--- config.mk ---
export PLATFORM = ihp-sg13g2
export DESIGN_NAME = register_file_dumper
export DESIGN_NICKNAME = d
export VERILOG_FILES = /design/src/rtl/register_file_dumper.sv
export SDC_FILE = /design/constraint.sdc
export NUM_CORES = 1
export LEC_CHECK = 0
export BUFFER_PORTS_ARGS = -buffer_cell sg13g2_buf_4
export CAP_MARGIN = 20
export CORE_ASPECT_RATIO = 0.5
export CORE_UTILIZATION = 45
export DETAILED_ROUTE_END_ITERATION = 8
export GPL_TIMING_DRIVEN = 1
export MAX_ROUTING_LAYER = Metal4
export PLACE_DENSITY = 0.68
export SETUP_SLACK_MARGIN = 0.15
export SLEW_MARGIN = 10
export SYNTH_ARGS = -nofsm -noshare
export SYNTH_HDL_FRONTEND = slang
export SYNTH_SLANG_ARGS = --single-unit
export TNS_END_PERCENT = 30
--- constraint.sdc ---
create_clock -name i_clock -period 1.9 [get_ports i_clock]
set_input_delay 0.285 -clock i_clock [delete_from_list [all_inputs] [get_ports i_clock]]
set_output_delay 0.285 -clock i_clock [all_outputs]
set_load 0.03 [all_outputs]
--- src/rtl/register_file_dumper.sv ---
// ============================================================================
// Module   : register_file_dumper
// Brief    : Walks the register file through one read port and streams every
//            word out LSB-byte first over a valid/ready channel.
// Revision : 1.0 - initial release
// ============================================================================
`default_nettype none

module register_file_dumper #(
   parameter int NB_ADDR   = 5,
   parameter int NB_DATA   = 32,
   parameter int NB_BYTE   = 8,
   parameter int RAM_DEPTH = 2**NB_ADDR
) (
   input  logic               i_clock,
   input  logic               i_reset,
   input  logic               i_start,
   output logic [NB_ADDR-1:0] o_rf_read_addr,
   input  logic [NB_DATA-1:0] i_rf_data,
   output logic [NB_BYTE-1:0] o_tx_data,
   output logic               o_tx_valid,
   input  logic               i_tx_ready,
   output logic               o_busy,
   output logic               o_done
);

   localparam int c_bytes_per_word = NB_DATA / NB_BYTE;
   localparam int c_nb_bidx        = (c_bytes_per_word > 1) ? $clog2(c_bytes_per_word) : 1;
   localparam logic [NB_ADDR-1:0]   c_last_reg  = NB_ADDR'(RAM_DEPTH - 1);
   localparam logic [c_nb_bidx-1:0] c_last_byte = c_nb_bidx'(c_bytes_per_word - 1);

   typedef enum logic [1:0] {
      S_IDLE  = 2'd0,
      S_FETCH = 2'd1,
      S_SEND  = 2'd2,
      S_DONE  = 2'd3
   } state_t;

   state_t               state_q, state_d;
   logic [NB_ADDR-1:0]   reg_idx_q, reg_idx_d;
   logic [c_nb_bidx-1:0] byte_idx_q, byte_idx_d;
   logic [NB_DATA-1:0]   shift_q, shift_d;

   always_ff @(posedge i_clock) begin
      if (i_reset) begin
         state_q    <= S_IDLE;
         reg_idx_q  <= '0;
         byte_idx_q <= '0;
         shift_q    <= '0;
      end else begin
         state_q    <= state_d;
         reg_idx_q  <= reg_idx_d;
         byte_idx_q <= byte_idx_d;
         shift_q    <= shift_d;
      end
   end

   always_comb begin
      state_d        = state_q;
      reg_idx_d      = reg_idx_q;
      byte_idx_d     = byte_idx_q;
      shift_d        = shift_q;
      o_rf_read_addr = '0;
      o_tx_data      = '0;
      o_tx_valid     = 1'b0;
      o_busy         = 1'b1;
      o_done         = 1'b0;

      case (state_q)
         S_IDLE: begin
            o_busy = 1'b0;
            if (i_start) begin
               reg_idx_d = '0;
               state_d   = S_FETCH;
            end
         end
         S_FETCH: begin
            o_rf_read_addr = reg_idx_q;
            shift_d        = i_rf_data;
            byte_idx_d     = '0;
            state_d        = S_SEND;
         end
         S_SEND: begin
            o_rf_read_addr = reg_idx_q;
            o_tx_valid     = 1'b1;
            o_tx_data      = shift_q[NB_BYTE-1:0];
            // Nothing moves until the sink takes the byte, so data stays stable while stalled.
            if (i_tx_ready) begin
               if (byte_idx_q != c_last_byte) begin
                  shift_d    = shift_q >> NB_BYTE;
                  byte_idx_d = byte_idx_q + c_nb_bidx'(1);
               end else if (reg_idx_q == c_last_reg) begin
                  state_d = S_DONE;
               end else begin
                  reg_idx_d = reg_idx_q + NB_ADDR'(1);
                  state_d   = S_FETCH;
               end
            end
         end
         S_DONE: begin
            o_done  = 1'b1;
            state_d = S_IDLE;
         end
         default: state_d = S_IDLE;
      endcase
   end

endmodule

`default_nettype wire

--- ihp-sg13g2_excerpts/config.mk ---
# Excerpt of ihp-sg13g2/config.mk
# A value set with ?= is a default, which the design's own settings replace.
export DONT_USE_CELLS += \
sg13g2_lgcp_1 \
sg13g2_sighold \
sg13g2_slgcp_1 \
sg13g2_dfrbp_2
export IO_PLACER_V ?= Metal2
export IO_PLACER_H ?= Metal3
export MIN_ROUTING_LAYER    ?= Metal2
export MAX_ROUTING_LAYER    ?= Metal5
--- ihp-sg13g2_excerpts/tech.lef ---
# Excerpt of ihp-sg13g2/lef/sg13g2_tech.lef
LAYER Metal2
  TYPE ROUTING ;
  DIRECTION VERTICAL ;
  PITCH 0.48 ;
  WIDTH 0.20 ;
END Metal2
LAYER Metal3
  TYPE ROUTING ;
  DIRECTION HORIZONTAL ;
  PITCH 0.42 ;
  WIDTH 0.20 ;
END Metal3
LAYER Metal4
  TYPE ROUTING ;
  DIRECTION VERTICAL ;
  PITCH 0.48 ;
  WIDTH 0.20 ;
END Metal4
LAYER Metal5
  TYPE ROUTING ;
  DIRECTION HORIZONTAL ;
  PITCH 0.42 ;
  WIDTH 0.20 ;
END Metal5
# Excerpt of ihp-sg13g2/lef/sg13g2_stdcell.lef
SITE CoreSite
  CLASS CORE ;
  SIZE 0.48 BY 3.78 ;
END CoreSite
--- ihp-sg13g2_excerpts/setRC.tcl ---
# Excerpt of ihp-sg13g2/setRC.tcl
# Resistance in kohm and capacitance in pF, per um of wire. Final timing uses extracted values instead.
set_layer_rc -layer Metal2 -resistance 2.53519E-03 -capacitance 1.69121E-04
set_layer_rc -layer Metal3 -resistance 1.54329E-03 -capacitance 1.82832E-04
set_layer_rc -layer Metal4 -resistance 6.31424E-04 -capacitance 1.66454E-04
set_layer_rc -layer Metal5 -resistance 6.84051E-04 -capacitance 8.57431E-05
set_wire_rc -signal -resistance 2.07259E-03 -capacitance 1.73072E-04
set_wire_rc -clock -resistance 2.48603E-03 -capacitance 1.44812E-04
--- ihp-sg13g2_excerpts/cells.lib ---
/* An excerpt, not the whole library; the values are those that the flow read. It holds, for a
   selection of cell families, the type with the most total area after synthesis of the first run.
   It also covers part of the worst setup path after synthesis of the first run. Some of that path's
   arcs have their delay table, with only the index points near the path's slews and loads.
   Everything else is left out. */
/* ihp-sg13g2/lib/sg13g2_stdcell_typ_1p20V_25C.lib */
library (sg13g2_stdcell_typ_1p20V_25C) {
  delay_model : table_lookup;
  capacitive_load_unit (1,pf);
  leakage_power_unit : "1pW";
  time_unit : "1ns";
  voltage_unit : "1V";
  nom_temperature : 25;
  nom_voltage : 1.2;
  operating_conditions (sg13g2_stdcell_typ_1p20V_25C) {
    process : 1;
    temperature : 25;
    voltage : 1.2;
  }
  lu_table_template (TIMING_DELAY_7x7ds1) {
    variable_1 : input_net_transition;
    variable_2 : total_output_net_capacitance;
  }
  cell (sg13g2_a21oi_1) {
    area : 9.072;
    cell_leakage_power : 114.477;
    pin (Y) {
      direction : "output";
      function : "!((A1*A2)+B1)";
    }
    pin (A1) {
      direction : "input";
      capacitance : 0.00301392;
    }
    pin (A2) {
      direction : "input";
      capacitance : 0.00304949;
    }
    pin (B1) {
      direction : "input";
      capacitance : 0.00287829;
    }
  }
  cell (sg13g2_and2_1) {
    area : 9.072;
    pin (X) {
      direction : "output";
      function : "(A*B)";
      timing () {
        related_pin : "B";
        timing_sense : positive_unate;
        timing_type : combinational;
        cell_rise (TIMING_DELAY_7x7ds1) {
          index_1 ("0.0966, 0.174, 0.3294, 0.6408");
          index_2 ("0.0234, 0.039");
          values ( \
            "0.171414, 0.21506", \
            "0.19369, 0.237393", \
            "0.226618, 0.270243", \
            "0.275986, 0.319144" \
          );
        }
      }
    }
    pin (A) {
      direction : "input";
      capacitance : 0.00254256;
    }
    pin (B) {
      direction : "input";
      capacitance : 0.00253612;
    }
  }
  cell (sg13g2_buf_1) {
    area : 7.2576;
    pin (X) {
      direction : "output";
      function : "A";
      timing () {
        related_pin : "A";
        timing_sense : positive_unate;
        timing_type : combinational;
        cell_rise (TIMING_DELAY_7x7ds1) {
          index_1 ("0.0186, 0.0966, 0.174, 0.3294");
          index_2 ("0.001, 0.0234, 0.039, 0.0648, 0.108");
          values ( \
            "0.0497009, 0.115315, 0.158891, 0.230819, 0.350969", \
            "0.0829743, 0.149228, 0.192875, 0.26469, 0.385024", \
            "0.103788, 0.170779, 0.214343, 0.286279, 0.406452", \
            "0.132908, 0.202704, 0.246186, 0.317797, 0.437829" \
          );
        }
      }
    }
    pin (A) {
      direction : "input";
      capacitance : 0.00226339;
    }
  }
  cell (sg13g2_buf_4) {
    area : 14.5152;
    pin (X) {
      direction : "output";
      function : "A";
      timing () {
        related_pin : "A";
        timing_sense : positive_unate;
        timing_type : combinational;
        cell_fall (TIMING_DELAY_7x7ds1) {
          index_1 ("0.0186, 0.0966");
          index_2 ("0.001, 0.0936");
          values ( \
            "0.0624446, 0.126646", \
            "0.0998451, 0.165055" \
          );
        }
      }
    }
    pin (A) {
      direction : "input";
      capacitance : 0.00370215;
    }
  }
  cell (sg13g2_dfrbpq_1) {
    area : 48.9888;
    cell_leakage_power : 510.516;
    pin (Q) {
      direction : "output";
      function : "IQ";
      timing () {
        related_pin : "CLK";
        timing_sense : non_unate;
        timing_type : rising_edge;
        cell_fall (TIMING_DELAY_7x7ds1) {
          index_1 ("0.0186, 0.0966, 0.174");
          index_2 ("0.001, 0.0234");
          values ( \
            "0.154285, 0.209118", \
            "0.191894, 0.246853", \
            "0.217177, 0.272107" \
          );
        }
      }
    }
    pin (CLK) {
      direction : "input";
      capacitance : 0.00276968;
    }
    pin (D) {
      direction : "input";
      capacitance : 0.00141962;
    }
    pin (RESET_B) {
      direction : "input";
      capacitance : 0.00508666;
    }
    ff (IQ,IQN) {
      clear : "RESET_B'";
      clocked_on : "CLK";
      next_state : "D";
    }
  }
  cell (sg13g2_inv_4) {
    area : 10.8864;
    pin (Y) {
      direction : "output";
      function : "!(A)";
      timing () {
        related_pin : "A";
        timing_sense : negative_unate;
        timing_type : combinational;
        cell_rise (TIMING_DELAY_7x7ds1) {
          index_1 ("0.0186, 0.0966");
          index_2 ("0.001, 0.0936");
          values ( \
            "0.01671, 0.0844096", \
            "0.031066, 0.126824" \
          );
        }
      }
    }
    pin (A) {
      direction : "input";
      capacitance : 0.0112211;
    }
  }
  cell (sg13g2_mux2_1) {
    area : 18.144;
    cell_leakage_power : 246.339;
    pin (X) {
      direction : "output";
      function : "(!S*A0)+(S*A1)";
    }
    pin (A0) {
      direction : "input";
      capacitance : 0.00278055;
    }
    pin (A1) {
      direction : "input";
      capacitance : 0.00288461;
    }
    pin (S) {
      direction : "input";
      capacitance : 0.00505031;
    }
  }
  cell (sg13g2_nand2b_2) {
    area : 14.5152;
    pin (Y) {
      direction : "output";
      function : "!(!A_N*B)";
      timing () {
        related_pin : "A_N";
        timing_sense : positive_unate;
        timing_type : combinational;
        cell_fall (TIMING_DELAY_7x7ds1) {
          index_1 ("0.0186, 0.0966");
          index_2 ("0.001, 0.0468");
          values ( \
            "0.0842136, 0.188233", \
            "0.122387, 0.226631" \
          );
        }
      }
    }
    pin (A_N) {
      direction : "input";
      capacitance : 0.00219968;
    }
    pin (B) {
      direction : "input";
      capacitance : 0.00561566;
    }
  }
}
---- Word-level counts from Yosys, hierarchy flattened ----
Cells that the tools add are included.
W data, S select, Z words.
storage, ports and cells
  register bits ........................... 41
  input bits .............................. 36
  output and inout bits ................... 16
  logic and storage cells ................. 44
operators by class
  $add $sub $neg .......................... 2
  equality and inequality tests ........... 10
  multiplexer cells ....................... 21
  reductions and logical operators ........ 7
operators by type and width
  cell                   number
  $mux W32               2
  $pmux W32 S2           1
  $mux W5                5
  $mux W2                6
  $ne A2 B2 Y1 const B   6
  $pmux W5 S2            1
  $mux W8                1
  $pmux W2 S4            1
  $reduce_and A3 Y1      2
  $add A5 B1 Y5 const B  1
  $eq A5 B5 Y1 const B   1
  $reduce_and A5 Y1      1
  $eq A2 B2 Y1 const B   2
  $pmux W2 S2            1
  $reduce_bool A2 Y1     2
  $mux W1                3
  $add A2 B1 Y2 const B  1
  $eq A2 B1 Y1 const B   1
  $logic_not A2 Y1       1
  $reduce_or A2 Y1       1

---- Logic depth before layout (Yosys ltp) ----
Gate-level depths: netlist of the first run.
  depth after elaboration ................. 5
  depth in mapped cells ................... 10
  mapped depth without buffers ............ 5

---- Worst setup path before layout of the first run ----
OpenSTA, ideal clock, no wires.
  path kind ............................... reg-to-output
  start ................................... reg state_q[0]
  end ..................................... out o_tx_data[0]
  data arrival time ....................... 1.017 ns
  required time ........................... 1.615 ns
  slack ................................... 0.598 ns
  cell stages (with the launch flop) ...... 7
  path buffers ............................ 3
  cells stage by stage .................... dfrbpq_1 > nand2b_2 > buf_4 > inv_4 > buf_1 > buf_1 > and2_1
on the way
  longest elaborated chain between the ends .. 2
RTL lines
  element                 line  RTL
  start, declared         39    state_t state_q, state_d;
  start signal, assigned  51    state_q <= state_d;
  $eq A2 B2 Y1            69    case (state_q)
  $mux W8                 69
  end, declared           20    output logic [NB_BYTE-1:0] o_tx_data,
No other way between the ends.

---- Worst setup path after layout of the first run ----
  start ................................... reg state_q[0]
  end ..................................... out o_rf_read_addr[1]
on the way
  longest elaborated chain between the ends .. 3
RTL lines
  element                                       line  RTL
  $eq A2 B2 Y1 or $eq A2 B1 Y1 (tied branches)  69
  $reduce_or A2 Y1 (no source line) *           -
  $mux W5 *                                     69
  end, declared                                 18    output logic [NB_ADDR-1:0] o_rf_read_addr,
Every way passes the cells marked *; elsewhere a longest branch is shown, timed or not.

---- Use of the excerpt's cells after synthesis of the first run ----
cells by type
  library cell                   number  total area (µm²)
  dfrbpq_1                       41      2008.5
  mux2_1                         24      435.5
  a21oi_1                        47      426.4
  buf_1                          15      108.9
  and2_1                         10      90.7
  buf_4                          2       29.0
  nand2b_2                       1       14.5
  inv_4                          1       10.9
  types not in the excerpt (18)  132     1199.3
  all cells                      273     4323.7

---- Worst setup path after synthesis of the first run, arc by arc ----
OpenSTA, ideal clock, no wires.
start of the path
  path kind ............................... reg-to-output
  launch clock arrival .................... 0.0000 ns
arcs
  library cell  pins    edges       input slew (ns)  fanout  load (pF)  arc delay (ns)  arrival at the output (ns)
  dfrbpq_1      CLK->Q  rise->fall  0.0000           6       0.0154     0.1806          0.1806
  nand2b_2      A_N->Y  fall->fall  0.0558           1       0.0036     0.1082          0.2888
  buf_4         A->X    fall->fall  0.0280           5       0.0202     0.0803          0.3691
  inv_4         A->Y    fall->rise  0.0306           9       0.0263     0.0386          0.4077
  buf_1         A->X    rise->rise  0.0361           10      0.0302     0.1418          0.5496
  buf_1         A->X    rise->rise  0.1310           10      0.0540     0.2442          0.7938
  and2_1        B->X    rise->rise  0.2275           1       0.0300     0.2235          1.0173
end of the path
  data arrival time ....................... 1.0173 ns
  required time ........................... 1.6150 ns
  slack ................................... 0.5977 ns

==> results, run 1 <==
- The run finished with clean final reports.
- Setup violations remaining at the end of the flow were counted as 0.
- Sequential cells were found to cover 46.5% of the synthesized design area.
- No sink is reached through more buffers than the 2 on the longest clock path.
- The first global-routing pass estimated 13100 um of wire.
- The share of the clock period used by the worst path is 76.5%.
- Counting every instance in the synthesized netlist gives 273.
- The worst slack on hold paths is 237 ps.
- The initialized floorplan defines 17 standard-cell rows.
- The tap cell count is 0.
- For this run, design rule violations remaining after detail routing come to 0.
- STA puts the critical path data arrival time at 1170 ps.
- The mean instance size in the synthesized netlist is 15.8 um2.
- The worst-margin pin slew is 309 ps.
- Across all layers, the routed design uses 2054 vias.
- Clock tree synthesis inserted a total of 9 buffers.
- The number of max-fanout violations in the final report is 0.
- The routability congestion estimate is 0.629.
- The largest net degree at the start of global routing is 9.
- The area inside the core boundary is 8880 um2.
- The worst hold path belongs to the class input pin to flip-flop.
- The fill cell total of the finished layout is 486.
- After global routing the overflow that remains totals 0.
- The width of the die is 174 um.
- Clock tree synthesis selected as its root buffer the cell sg13g2_buf_4.
- The clock reaches the later pin of the worst-skew pair after 220 ps.
- For this run, the post-layout net count is 419.
- The count of endpoints failing hold in the final timing report came to 0.
- The sum of net half-perimeters after detailed placement is 6260 um.
- The worst vdd rail ir drop is 3.69 mV.
- The worst setup path is launched from a flip-flop.
- The via count of the first global-routing pass was 2186.
- The sum of negative setup slack is 0 ps.
- Port buffering added 51 buffers.
- The synthesized design contains 41 register bits.
- The number of buffers inserted by hold repair at cts is 0.
- In the layout the commonest cells are sg13g2_buf_4, sg13g2_nand2_1, sg13g2_a21oi_1, sg13g2_dfrbpq_1, sg13g2_tiehi.
- The clock transition at the registers of the reported paths is 50 ps.
- The starting DRC count in detailed routing is 101.
- Across all register-to-register paths, the minimum setup slack is 580 ps.
- Dividing total power by cell area gives a power density of 338 nW/um2.
- The hold path startpoint is i_rf_data[31].
- At the worst endpoint, the required time is 1620 ps.
- The timing-limited maximum frequency is 0.688 GHz.
- After the flow finishes, the layout carries non-filler instances totaling 388.
- The top-level port count is 52.
- The final routed wirelength across all metal layers is 7780 um.
- Global routing used 8.82% of the available tracks.
- The synthesis warning total is 1.
- Of the cells placed in the final design, the portion with a size suffix greater than 1 is 16.2%.
- The die span in y is 104 um.
- The post-route minimum period is 1450 ps.
- The category of the critical setup timing path is flip-flop to output port.
- The initial utilization of the core area, before any placement, comes to 48.7%.
- The number of placed instances, taps included, is 372.
- The post-CTS setup buffer count is 0.
- The cell leakage power is 241 nW.
- The top fanout value on the critical path is 8.
- Setup repair after global routing left no endpoint under its margin.
- The kind of end point of the critical path is an output port.
- The most common cell after layout, fill and taps aside is sg13g2_buf_4.
- The distinct cell type count of the synthesized netlist is 26.
- The average wire per cell in the routed design is 20.0 um.
- The launching point of the worst reg2reg path is state_q[0]$_SDFFE_PP0P_.
- The number of levels the H-tree was split into is 3.
- Max-cap violations in this run came to 0.
- The first detailed-routing pass took 4 iterations.
- The clock net sink count is 41.
- The initial antenna violation count came to 0.
- Summing every instance area after synthesis gives 4320 um2.
- The number of antenna diodes in the final layout is 0.
- TritonCTS built the clock tree.
- The routed via count divided by cell count is 5.29.
- The die footprint is 18100 um2.
- The most instantiated flip-flop cell in the synthesis netlist is sg13g2_dfrbpq_1.
- The area growth from synthesis to layout is 26.3%.
- The worst relative slew slack is 87.7%.
- The most critical setup path has its startpoint at state_q[0]$_SDFFE_PP0P_.
- The number of max-slew violations in the final report is 0.
- Across the routed clock network, the largest skew measured is 6.02 ps.
- The count of instances resized after the clock tree is built is 0.
- The count of nets left with antenna violations after detail routing is 0.
stage by stage:
| stage | utilization (%) | worst slack [ps] | area [um2] | power [mW] |
|---|---|---|---|---|
| 4_1_cts | 61.5 | 421 | 5460 | 1.87 |
| 3_3_place_gp | 59.6 | 643 | 5290 | 1.47 |
| 5_1_grt | 61.5 | 308 | 5460 | 1.93 |
| 3_5_place_dp | 59.6 | 584 | 5290 | 1.47 |
| 2_1_floorplan | - | 598 | 4610 | 1.41 |
| 6_report | 61.5 | 447 | 5460 | 1.85 |
cells by family (layout without fill, tap and decap cells):
| logic type | after synthesis | in the layout | synth area share, % |
|---|---|---|---|
| other cells | 1 | 41 | 0.168 |
| buf+inv | 28 | 103 | 7.39 |
| compound gates | 51 | 51 | 10.9 |
| mux | 24 | 24 | 10.1 |
| simple gates | 128 | 128 | 25.0 |
| flops | 41 | 41 | 46.5 |
worst max-delay path, stage by stage, from the launching register on:
cell,delay (ps)
sg13g2_dfrbpq_1,240
sg13g2_nand2b_2,130
sg13g2_buf_1,160
sg13g2_buf_1,190
sg13g2_a21oi_1,110
sg13g2_buf_4,110
synthesized netlist by cell type (all sizes together) (2+ instances only):
cell,count,share of area (%)
nand4,2,0.50
and2,10,2.1
buf,21,6.4
dfrbpq,41,46
nand3b,2,0.59
nor2,4,0.67
nor2b,26,5.5
mux2,24,10
a21oi,47,9.9
or2,2,0.42
o21ai,2,0.42
nand2,52,8.7
nand2b,4,0.97
inv,7,1.0
nand3,23,4.8
state kept, by name, summed over array words and instances (netlist names):
name and count:
byte_idx_q 2, reg_idx_q 5, shift_q 32, state_q 2
area by class of cell:
| type | count | area (um2) | area share [%] |
|---|---|---|---|
| Sequential cell | 41 | 2010 | 36.8 |
| Clock inverter | 7 | 38.1 | 0.698 |
| Inverter | 7 | 43.5 | 0.798 |
| Tie cell | 41 | 298 | 5.45 |
| Timing Repair Buffer | 80 | 953 | 17.4 |
| Clock buffer | 9 | 131 | 2.39 |
| Multi-Input combinational cell | 203 | 1990 | 36.4 |
power breakdown:
group	switching (mW)	internal (mW)	total, mW
logic	0.104	0.117	0.221
clock network	0.202	0.185	0.387
registers	0.0140	1.22	1.24
worst paths after layout:
path	endpoint	cells past startpoint
setup / recovery	o_rf_read_addr[1]	5
hold / removal	shift_q[31]$_SDFFE_PP0P_	3
setup reg to reg	shift_q[1]$_SDFFE_PP0P_	7
hold reg to reg	shift_q[25]$_SDFFE_PP0P_	2
layer usage:
layer | share of wire, % | vias up | track usage (%) | routed length [um]
Metal5 | 0 | - | - | 0
Metal2 | 51 | 875 | 16.4 | 3990
Metal4 | 3.0 | 0 | 0 | 236
Metal1 | - | 1131 | - | -
Metal3 | 46 | 48 | 9.71 | 3550
No activity file was read; power rests on OpenSTA's default activity.
==> inputs of run 2 (changes only) <==
--- a/config.mk
+++ b/config.mk
@@ -12,7 +12,7 @@
 export DETAILED_ROUTE_END_ITERATION = 8
 export GPL_TIMING_DRIVEN = 1
 export MAX_ROUTING_LAYER = Metal4
-export PLACE_DENSITY = 0.68
+export PLACE_DENSITY = 0.71
 export SETUP_SLACK_MARGIN = 0.15
 export SLEW_MARGIN = 10
 export SYNTH_ARGS = -nofsm -noshare
==> constraint.sdc (replaced) <==
create_clock -name i_clock -period 1.3 [get_ports i_clock]
set_input_delay 0.195 -clock i_clock [delete_from_list [all_inputs] [get_ports i_clock]]
set_output_delay 0.195 -clock i_clock [all_outputs]
set_load 0.03 [all_outputs]
==> run 2 against run 1 <==
Sequential share of layout area fell by 2.1 points. Setup slack lost 290 ps. Clock skew hardly changed. Highest routed layer unchanged.
==> results, run 2 (synthesized netlist as in run 1, its figures left out) <==
- The clock net sink count is 41 (unchanged).
- The number of max-slew violations in the final report is 0 (unchanged).
- The worst-path cell with the longest stage delay is sg13g2_dfrbpq_2.
- The via count is 2059 (+0.24%).
- The relative area change from synthesis to final layout is 34.0%.
- The sequential group share of total power came to 65.6% (-1.5 points).
- The routed via count divided by cell count is 5.21 (-1.5%).
- The count of nets left with antenna violations after detail routing is 0 (unchanged).
- The worst-margin pin slew was 324 ps (+15.0 ps).
- The net switching power figure is 489 uW (+53%).
- The share of cells above drive strength 1 was 21.3% (+5.0 points).
- The sum of negative setup slack is 0 ps (unchanged).
- The area inside the core boundary is 8880 um2 (unchanged).
- The starting DRC count in detailed routing is 101 (unchanged).
- The total chip power was 2.76 mW (+49%).
- The run finished with clean final reports.
- The count of max-cap constraint violations is 0 (unchanged).
- The site row count came to 17 (unchanged).
- The die span in y was 104 um (unchanged).
- The final routed wirelength across all metal layers is 8270 um (+6.3%).
- The antenna diode count is 0 (unchanged).
- The initial standard-cell utilization of the core is 48.7% (unchanged).
- Static timing analysis puts the maximum clock frequency at 0.872 GHz.
- The power density normalized to cell area is 476 nW/um2 (+41%).
- After layout, the minimum clock period comes to 1150 ps.
- Walking the worst path, the cells encountered are buf_2, nand2b_2, buf_1, and2_1, buf_1, mux2_1.
- The part of the total power dissipated in combinational logic came to 13.5% (+1.5 points).
- The wire length of the first global-routing pass is 13200 um (+0.88%).
- The length of the first detailed-routing pass in iterations is 4 (unchanged).
- The clock transition at the registers of the reported paths is 50 ps (about the same).
- The critical path launch point type is a flip-flop.
- The maximum clock skew at final layout was 6.15 ps (+0.127 ps).
- The largest registers in the layout are shift_q x32, reg_idx_q x5.
- Setup repair after global routing could not meet its margin everywhere.
- The number of DRC violations after detailed routing came to 0 (unchanged).
- The clock network power share is 20.9% (about the same).
- The initial antenna violation count is 0 (unchanged).
- The register with the most flip-flops is shift_q.
- The number of buffers inserted by hold repair at cts was 0 (unchanged).
- The average wire per cell in the routed design was 20.9 um (+4.4%).
- The worst relative slew slack is 87.1% (-0.60 points).
- The routed wire length on Metal4 is 210 um (-11%).
- The number of buffers inserted by port buffering is 51 (unchanged).
- The tap cell count came to 0 (unchanged).
- The number of levels the H-tree was split into was 3 (unchanged).
- The total global-route track usage is 8.95% (+0.13 points).
- The path class of the tightest hold or removal check is input pin to flip-flop.
- The length of routed wiring on Metal2 came to 4380 um (+9.8%).
- The sum of net half-perimeters after detailed placement was 6440 um (+2.9%).
- The top fanout value on the critical path is 6 (-2).
- Leaving out fill and tap cells, the most frequent cell in the layout is sg13g2_buf_4.
- The largest net degree at the start of global routing is 9 (unchanged).
- The via count of the first global-routing pass is 2231 (+2.1%).
- The critical path buffer and inverter count came to 3 (unchanged).
- The switching power as a share of total power came to 17.7% (+0.38 points).
- The width of the die was 174 um (unchanged).
- The number of CTS-inserted buffers is 9 (unchanged).
- The design internal power is 2.27 mW (+49%).
- The top-level port count is 52 (unchanged).
- The cell that appears most often on the critical path is sg13g2_buf_1.
- The cell leakage power came to 238 nW (-1.4%).
- The kind of cell with the highest combined delay along the critical path is buffers and inverters.
- The count of endpoints failing hold in the final timing report is 0 (unchanged).
- The number of max-fanout violations in the final report is 0 (unchanged).
- The cell sitting at the root of the clock tree is a sg13g2_buf_4.
- The required time of the worst setup path is 1410 ps (-210 ps).
- The die footprint is 18100 um2 (unchanged).
- The total setup violations reported at the end of the flow came to 0 (unchanged).
- TritonCTS built the clock tree.
- The routed length on Metal3 is 3670 um (+3.6%).
- The maximum clock path buffer count is 2 (unchanged).
- The worst vdd rail ir drop was 3.37 mV (-8.6%).
- The total overflow reported by the global router is 0 (unchanged).
- The arrival time of the worst setup path is 1260 ps (+90 ps).
- The number of flip-flops under the largest register name is 32 (unchanged).
- The largest stage delay on the critical path came to 210 ps (-30 ps).
- The worst setup path is captured at a flip-flop.
- In the layout the commonest cells are sg13g2_buf_4, sg13g2_nand2_1, sg13g2_a21oi_1, sg13g2_tiehi, sg13g2_dfrbpq_1.
- The insertion delay to the later sink of the worst-skew pair is 230 ps (about the same).
- The share of the clock period used by the worst path is 88.2%.
- The routability congestion estimate is 0.615 (-2.3%).
- The category of the critical setup timing path is flip-flop to flip-flop.
- The number of nets at the end of the flow is 426 (+1.7%).
## run 2: changes by cell type in the layout (fill, tap and decap cells not counted), sizes merged
cell / change
buf: +7
## run 2: per-layer routing
layer,global-route usage [%],vias to the layer above,part of all wire [%]
Metal5,-,-,0
Metal4,0,0,2.5
Metal3,10.2,39,44
Metal2,16.2,873,53
Metal1,-,1147,-
## run 2: final cells by class
type / count / area [um2]
Timing Repair Buffer: 87 / 1250
Inverter: 7 / 43.5
Clock buffer: 9 / 131
Fill cell: 434 / 3090
Multi-Input combinational cell: 203 / 2020
Tie cell: 41 / 298
Clock inverter: 7 / 38.1
Sequential cell: 41 / 2010
## run 2: tightest hold or removal path, cell delays in order
cell,delay (ps)
sg13g2_buf_4,60
sg13g2_nand3_1,40
sg13g2_a21oi_1,50
## run 2: repair_timing
item                                    in CTS  in global routing
pin swaps                                    0                  1
gates resized for setup                     16                 28
setup buffers                                4                  3
endpoints found under the setup margin      22                 42
## run 2: through the flow
step	worst slack [ps]	hold WS [ps]	util [%]	std cells	cell area [um2]
3_5_place_dp	152	301	59.6	372	5290
3_3_place_gp	192	289	59.6	372	5290
2_1_floorplan	171	277	-	313	4620
5_1_grt	85.0	122	65.2	395	5800
6_report	153	148	65.2	395	5800
4_1_cts	131	137	62.6	392	5560
## run 2: final timing paths
check / from / depth (start not counted) / slack [ps] / to
max: state_q[1]$_SDFFE_PP0P_ / 6 / 150 / shift_q[2]$_SDFFE_PP0P_
min: i_rf_data[28] / 3 / 150 / shift_q[28]$_SDFFE_PP0P_
max reg2reg: state_q[1]$_SDFFE_PP0P_ / 6 / 150 / shift_q[2]$_SDFFE_PP0P_
min reg2reg: shift_q[31]$_SDFFE_PP0P_ / 2 / 310 / shift_q[31]$_SDFFE_PP0P_
## run 2: power by group through the flow
| stage | Combinational (mW) | Clock [mW] | Sequential, mW |
|---|---|---|---|
| floorplan | 0.243 | 0 | 1.82 |
| global placement | 0.315 | 0 | 1.83 |
| detailed placement | 0.322 | 0 | 1.83 |
| CTS | 0.341 | 0.594 | 1.81 |
| global route | 0.408 | 0.649 | 1.81 |
| finish | 0.372 | 0.575 | 1.81 |
==> inputs of run 3 (changes only) <==
--- a/config.mk
+++ b/config.mk
@@ -5,14 +5,14 @@
 export SDC_FILE = /design/constraint.sdc
 export NUM_CORES = 1
 export LEC_CHECK = 0
-export BUFFER_PORTS_ARGS = -buffer_cell sg13g2_buf_4
+export BUFFER_PORTS_ARGS = -buffer_cell sg13g2_buf_2
 export CAP_MARGIN = 20
 export CORE_ASPECT_RATIO = 0.5
 export CORE_UTILIZATION = 45
 export DETAILED_ROUTE_END_ITERATION = 8
 export GPL_TIMING_DRIVEN = 1
 export MAX_ROUTING_LAYER = Metal4
-export PLACE_DENSITY = 0.71
+export PLACE_DENSITY = 0.68
 export SETUP_SLACK_MARGIN = 0.15
 export SLEW_MARGIN = 10
 export SYNTH_ARGS = -nofsm -noshare
==> constraint.sdc (replaced) <==
create_clock -name i_clock -period 1.1 [get_ports i_clock]
set_input_delay 0.165 -clock i_clock [delete_from_list [all_inputs] [get_ports i_clock]]
set_output_delay 0.165 -clock i_clock [all_outputs]
set_load 0.03 [all_outputs]
==> run 3 against run 2 <==
The flow now finishes with violations (negative setup slack). Flip-flop and latch count is the same. Clock skew hardly changed. Critical path type is now flip-flop to output port. Final cell count grew 3.0%. Cell area grew 2.1%. Worst hold slack lost 22 ps. Setup slack got worse by 170 ps. Clock power rose by 17%. Largest power group unchanged. Via count increased by 4.1%. Core utilization grew 1.4 points. First-iteration DRC count is 4.0% higher.
==> results, run 3 (synthesized netlist as in run 1, its figures left out) <==
- The run finished, with violations left.
- The checks that failed: negative setup slack.
- The net switching power figure is 591 uW (+21%).
- The most common cell after layout, fill and taps aside is sg13g2_nand2_1.
- The largest stage delay on the critical path is 190 ps (-20 ps).
- The top fanout value on the critical path is 6 (unchanged).
- The clock transition at the registers of the reported paths is 50 ps (about the same).
- The sum of negative setup slack is -120 ps (-120 ps).
- The antenna diode count was 0 (unchanged).
- The area inside the core boundary came to 8880 um2 (unchanged).
- The switching power as a share of total power came to 18.0% (+0.24 points).
- The sum of net half-perimeters after detailed placement is 6620 um (+2.8%).
- The die footprint came to 18100 um2 (unchanged).
- The count of max-cap constraint violations is 0 (unchanged).
- The initial antenna violation count is 0 (unchanged).
- The number of DRC violations after detailed routing is 0 (unchanged).
- The maximum clock skew at final layout was 6.59 ps (+0.440 ps).
- The number of nets at the end of the flow was 438 (+2.8%).
- The hold path startpoint is i_rf_data[25].
- The critical path buffer and inverter count was 4 (+1).
- The library cell appearing most often on the critical path is sg13g2_buf_16.
- The largest registers in the layout are shift_q x32, reg_idx_q x5.
- The min-delay analysis places its worst path in the category input pin to flip-flop.
- The final routed wirelength across all metal layers is 8560 um (+3.5%).
- The insertion delay to the later sink of the worst-skew pair is 220 ps (about the same).
- The power density normalized to cell area is 556 nW/um2 (+17%).
- The wire length of the first global-routing pass came to 13800 um (+4.6%).
- The pre-CTS worst setup slack was 24.3 ps (-127 ps).
- The sequential group share of total power is 65.0% (-0.6 points).
- The launching point of the worst reg2reg path is state_q[0]$_SDFFE_PP0P_.
- Setup repair after global routing could not meet its margin everywhere.
- The average wire per cell in the routed design was 21.0 um (+0.43%).
- The number of CTS-inserted buffers is 9 (unchanged).
- The width of the die is 174 um (unchanged).
- The share of the clock period used by the worst path is 101%.
- The final instance area was 5920 um2 (+2.1%).
- In this run the clock root is driven by a sg13g2_buf_4.
- The count of endpoints failing hold in the final timing report came to 0 (unchanged).
- The worst-margin pin slew was 162 ps (-162 ps).
- The part of the total power dissipated in combinational logic is 14.5% (+1.0 points).
- The starting DRC count in detailed routing was 105 (+4.0%).
- The worst-path cell with the longest stage delay is sg13g2_dfrbpq_2.
- The most critical setup path has its startpoint at state_q[0]$_SDFFE_PP0P_.
- The required time of the worst setup path is 940 ps (-470 ps).
- The worst relative slew slack is 93.5% (+6.5 points).
- The initial standard-cell utilization of the core was 48.7% (unchanged).
- The arrival time of the worst setup path came to 950 ps (-310 ps).
- The total cell area at the placement stage was 5220 um2 (-1.4%).
- TritonCTS built the clock tree.
- The via count of the first global-routing pass was 2219 (-0.54%).
- The cell family contributing the most delay on the critical path is simple AND/OR/NAND/NOR gates.
- The register with the most flip-flops is shift_q.
- The worst vdd rail ir drop is 5.73 mV (+70%).
- The number of max-fanout violations in the final report was 0 (unchanged).
- The tap cell count is 0 (unchanged).
- The design internal power came to 2.70 mW (+19%).
- The number of levels the H-tree was split into is 3 (unchanged).
- The length of the first detailed-routing pass in iterations is 4 (unchanged).
- The site row count is 17 (unchanged).
- The total global-route track usage is 9.25% (+0.29 points).
- The cell leakage power is 230 nW (-3.2%).
- The critical path in this run is classified as flip-flop to output port.
- In the layout the commonest cells are sg13g2_nand2_1, sg13g2_buf_2, sg13g2_tiehi, sg13g2_dfrbpq_1, sg13g2_a21oi_1.
- The number of buffers inserted by port buffering was 51 (unchanged).
- The top-level port count is 52 (unchanged).
- The clock network power share was 20.5% (-0.4 points).
- The total overflow reported by the global router is 0 (unchanged).
- The kind of end point of the critical path is an output port.
- The critical path launch point type is a flip-flop.
- Compared with the post-synthesis result, the final layout area differs by 36.8%.
- The worst path in the final design needs a cycle of 1110 ps, including I/O delays and setup.
- The clock net sink count was 41 (unchanged).
- The via count was 2143 (+4.1%).
- The routed via count divided by cell count came to 5.27 (+1.0%).
- The share of cells above drive strength 1 is 26.5% (+5.3 points).
- The largest net degree at the start of global routing is 9 (unchanged).
- The number of flip-flops under the largest register name is 32 (unchanged).
- The timing-limited maximum frequency is 0.898 GHz.
- The count of nets left with antenna violations after detail routing is 0 (unchanged).
- The final worst setup slack is -13.6 ps (-167 ps).
- The die span in y is 104 um (unchanged).
- The number of max-slew violations in the final report is 0 (unchanged).
- The critical path goes through nand2b_2, inv_8, buf_16, buf_16, and2_2, buf_8.
- The number of buffers inserted by hold repair at cts is 0 (unchanged).
- The total setup violations reported at the end of the flow came to 15 (+15).
- The routability congestion estimate is 0.643 (+4.6%).
- The maximum clock path buffer count is 2 (unchanged).
[run 3: repair_timing]
| item | in CTS | in global routing |
|---|---|---|
| gates resized for setup | 56 | 11 |
| endpoints found under the setup margin | 55 | 57 |
| setup buffers | 5 | 3 |
| pin swaps | 6 | 3 |
[run 3: stage by stage]
| step | utilization, % | hold WS (ps) | power (mW) | instances |
|---|---|---|---|---|
| final | 66.6 | 126 | 3.29 | 407 |
| after global routing | 66.6 | 112 | 3.42 | 407 |
| after CTS | 65.8 | 118 | 3.30 | 404 |
| after detailed placement | 58.8 | 293 | 2.56 | 383 |
| after global placement | 58.8 | 289 | 2.54 | 383 |
| after floorplan | - | 277 | 2.45 | 313 |
[run 3: power by group through the flow]
| stage | clock network (mW) | registers, mW | logic [mW] |
|---|---|---|---|
| final | 0.674 | 2.14 | 0.479 |
| after detailed placement | 0 | 2.16 | 0.392 |
| after CTS | 0.698 | 2.14 | 0.461 |
| after floorplan | 0 | 2.16 | 0.299 |
| after global placement | 0 | 2.16 | 0.382 |
| after global routing | 0.757 | 2.14 | 0.520 |
[run 3: final cells by class]
type | count | area, um2
Fill cell | 435 | 2970
Multi-Input combinational cell | 203 | 2060
Sequential cell | 41 | 2010
Timing Repair Buffer | 99 | 1320
Tie cell | 41 | 298
Clock buffer | 9 | 131
Inverter | 7 | 50.8
Clock inverter | 7 | 38.1
[run 3: routing by layer]
layer   GRT usage, %  routed length, um  up-vias  share of wire, %
Metal5             -                  0        -                 0
Metal4             0                141        0               1.6
Metal3          10.1               3660       45                43
Metal2          17.3               4760      928                56
Metal1             -                  -     1170                 -
[run 3: final timing paths]
path	cells past startpoint	endpoint	slack (ps)
max	6	o_tx_data[7]	-10
min	3	shift_q[25]$_SDFFE_PP0P_	130
max reg2reg	7	shift_q[23]$_SDFFE_PP0P_	-10
min reg2reg	2	shift_q[25]$_SDFFE_PP0P_	300
[run 3: worst register-to-register path, stage by stage (launching register included)]
cell             delay, ps
sg13g2_dfrbpq_2        190
sg13g2_nand2b_2        160
sg13g2_inv_8            40
sg13g2_buf_1            70
sg13g2_nand3_1          90
sg13g2_and2_2          170
sg13g2_buf_1           110
sg13g2_mux2_1          140
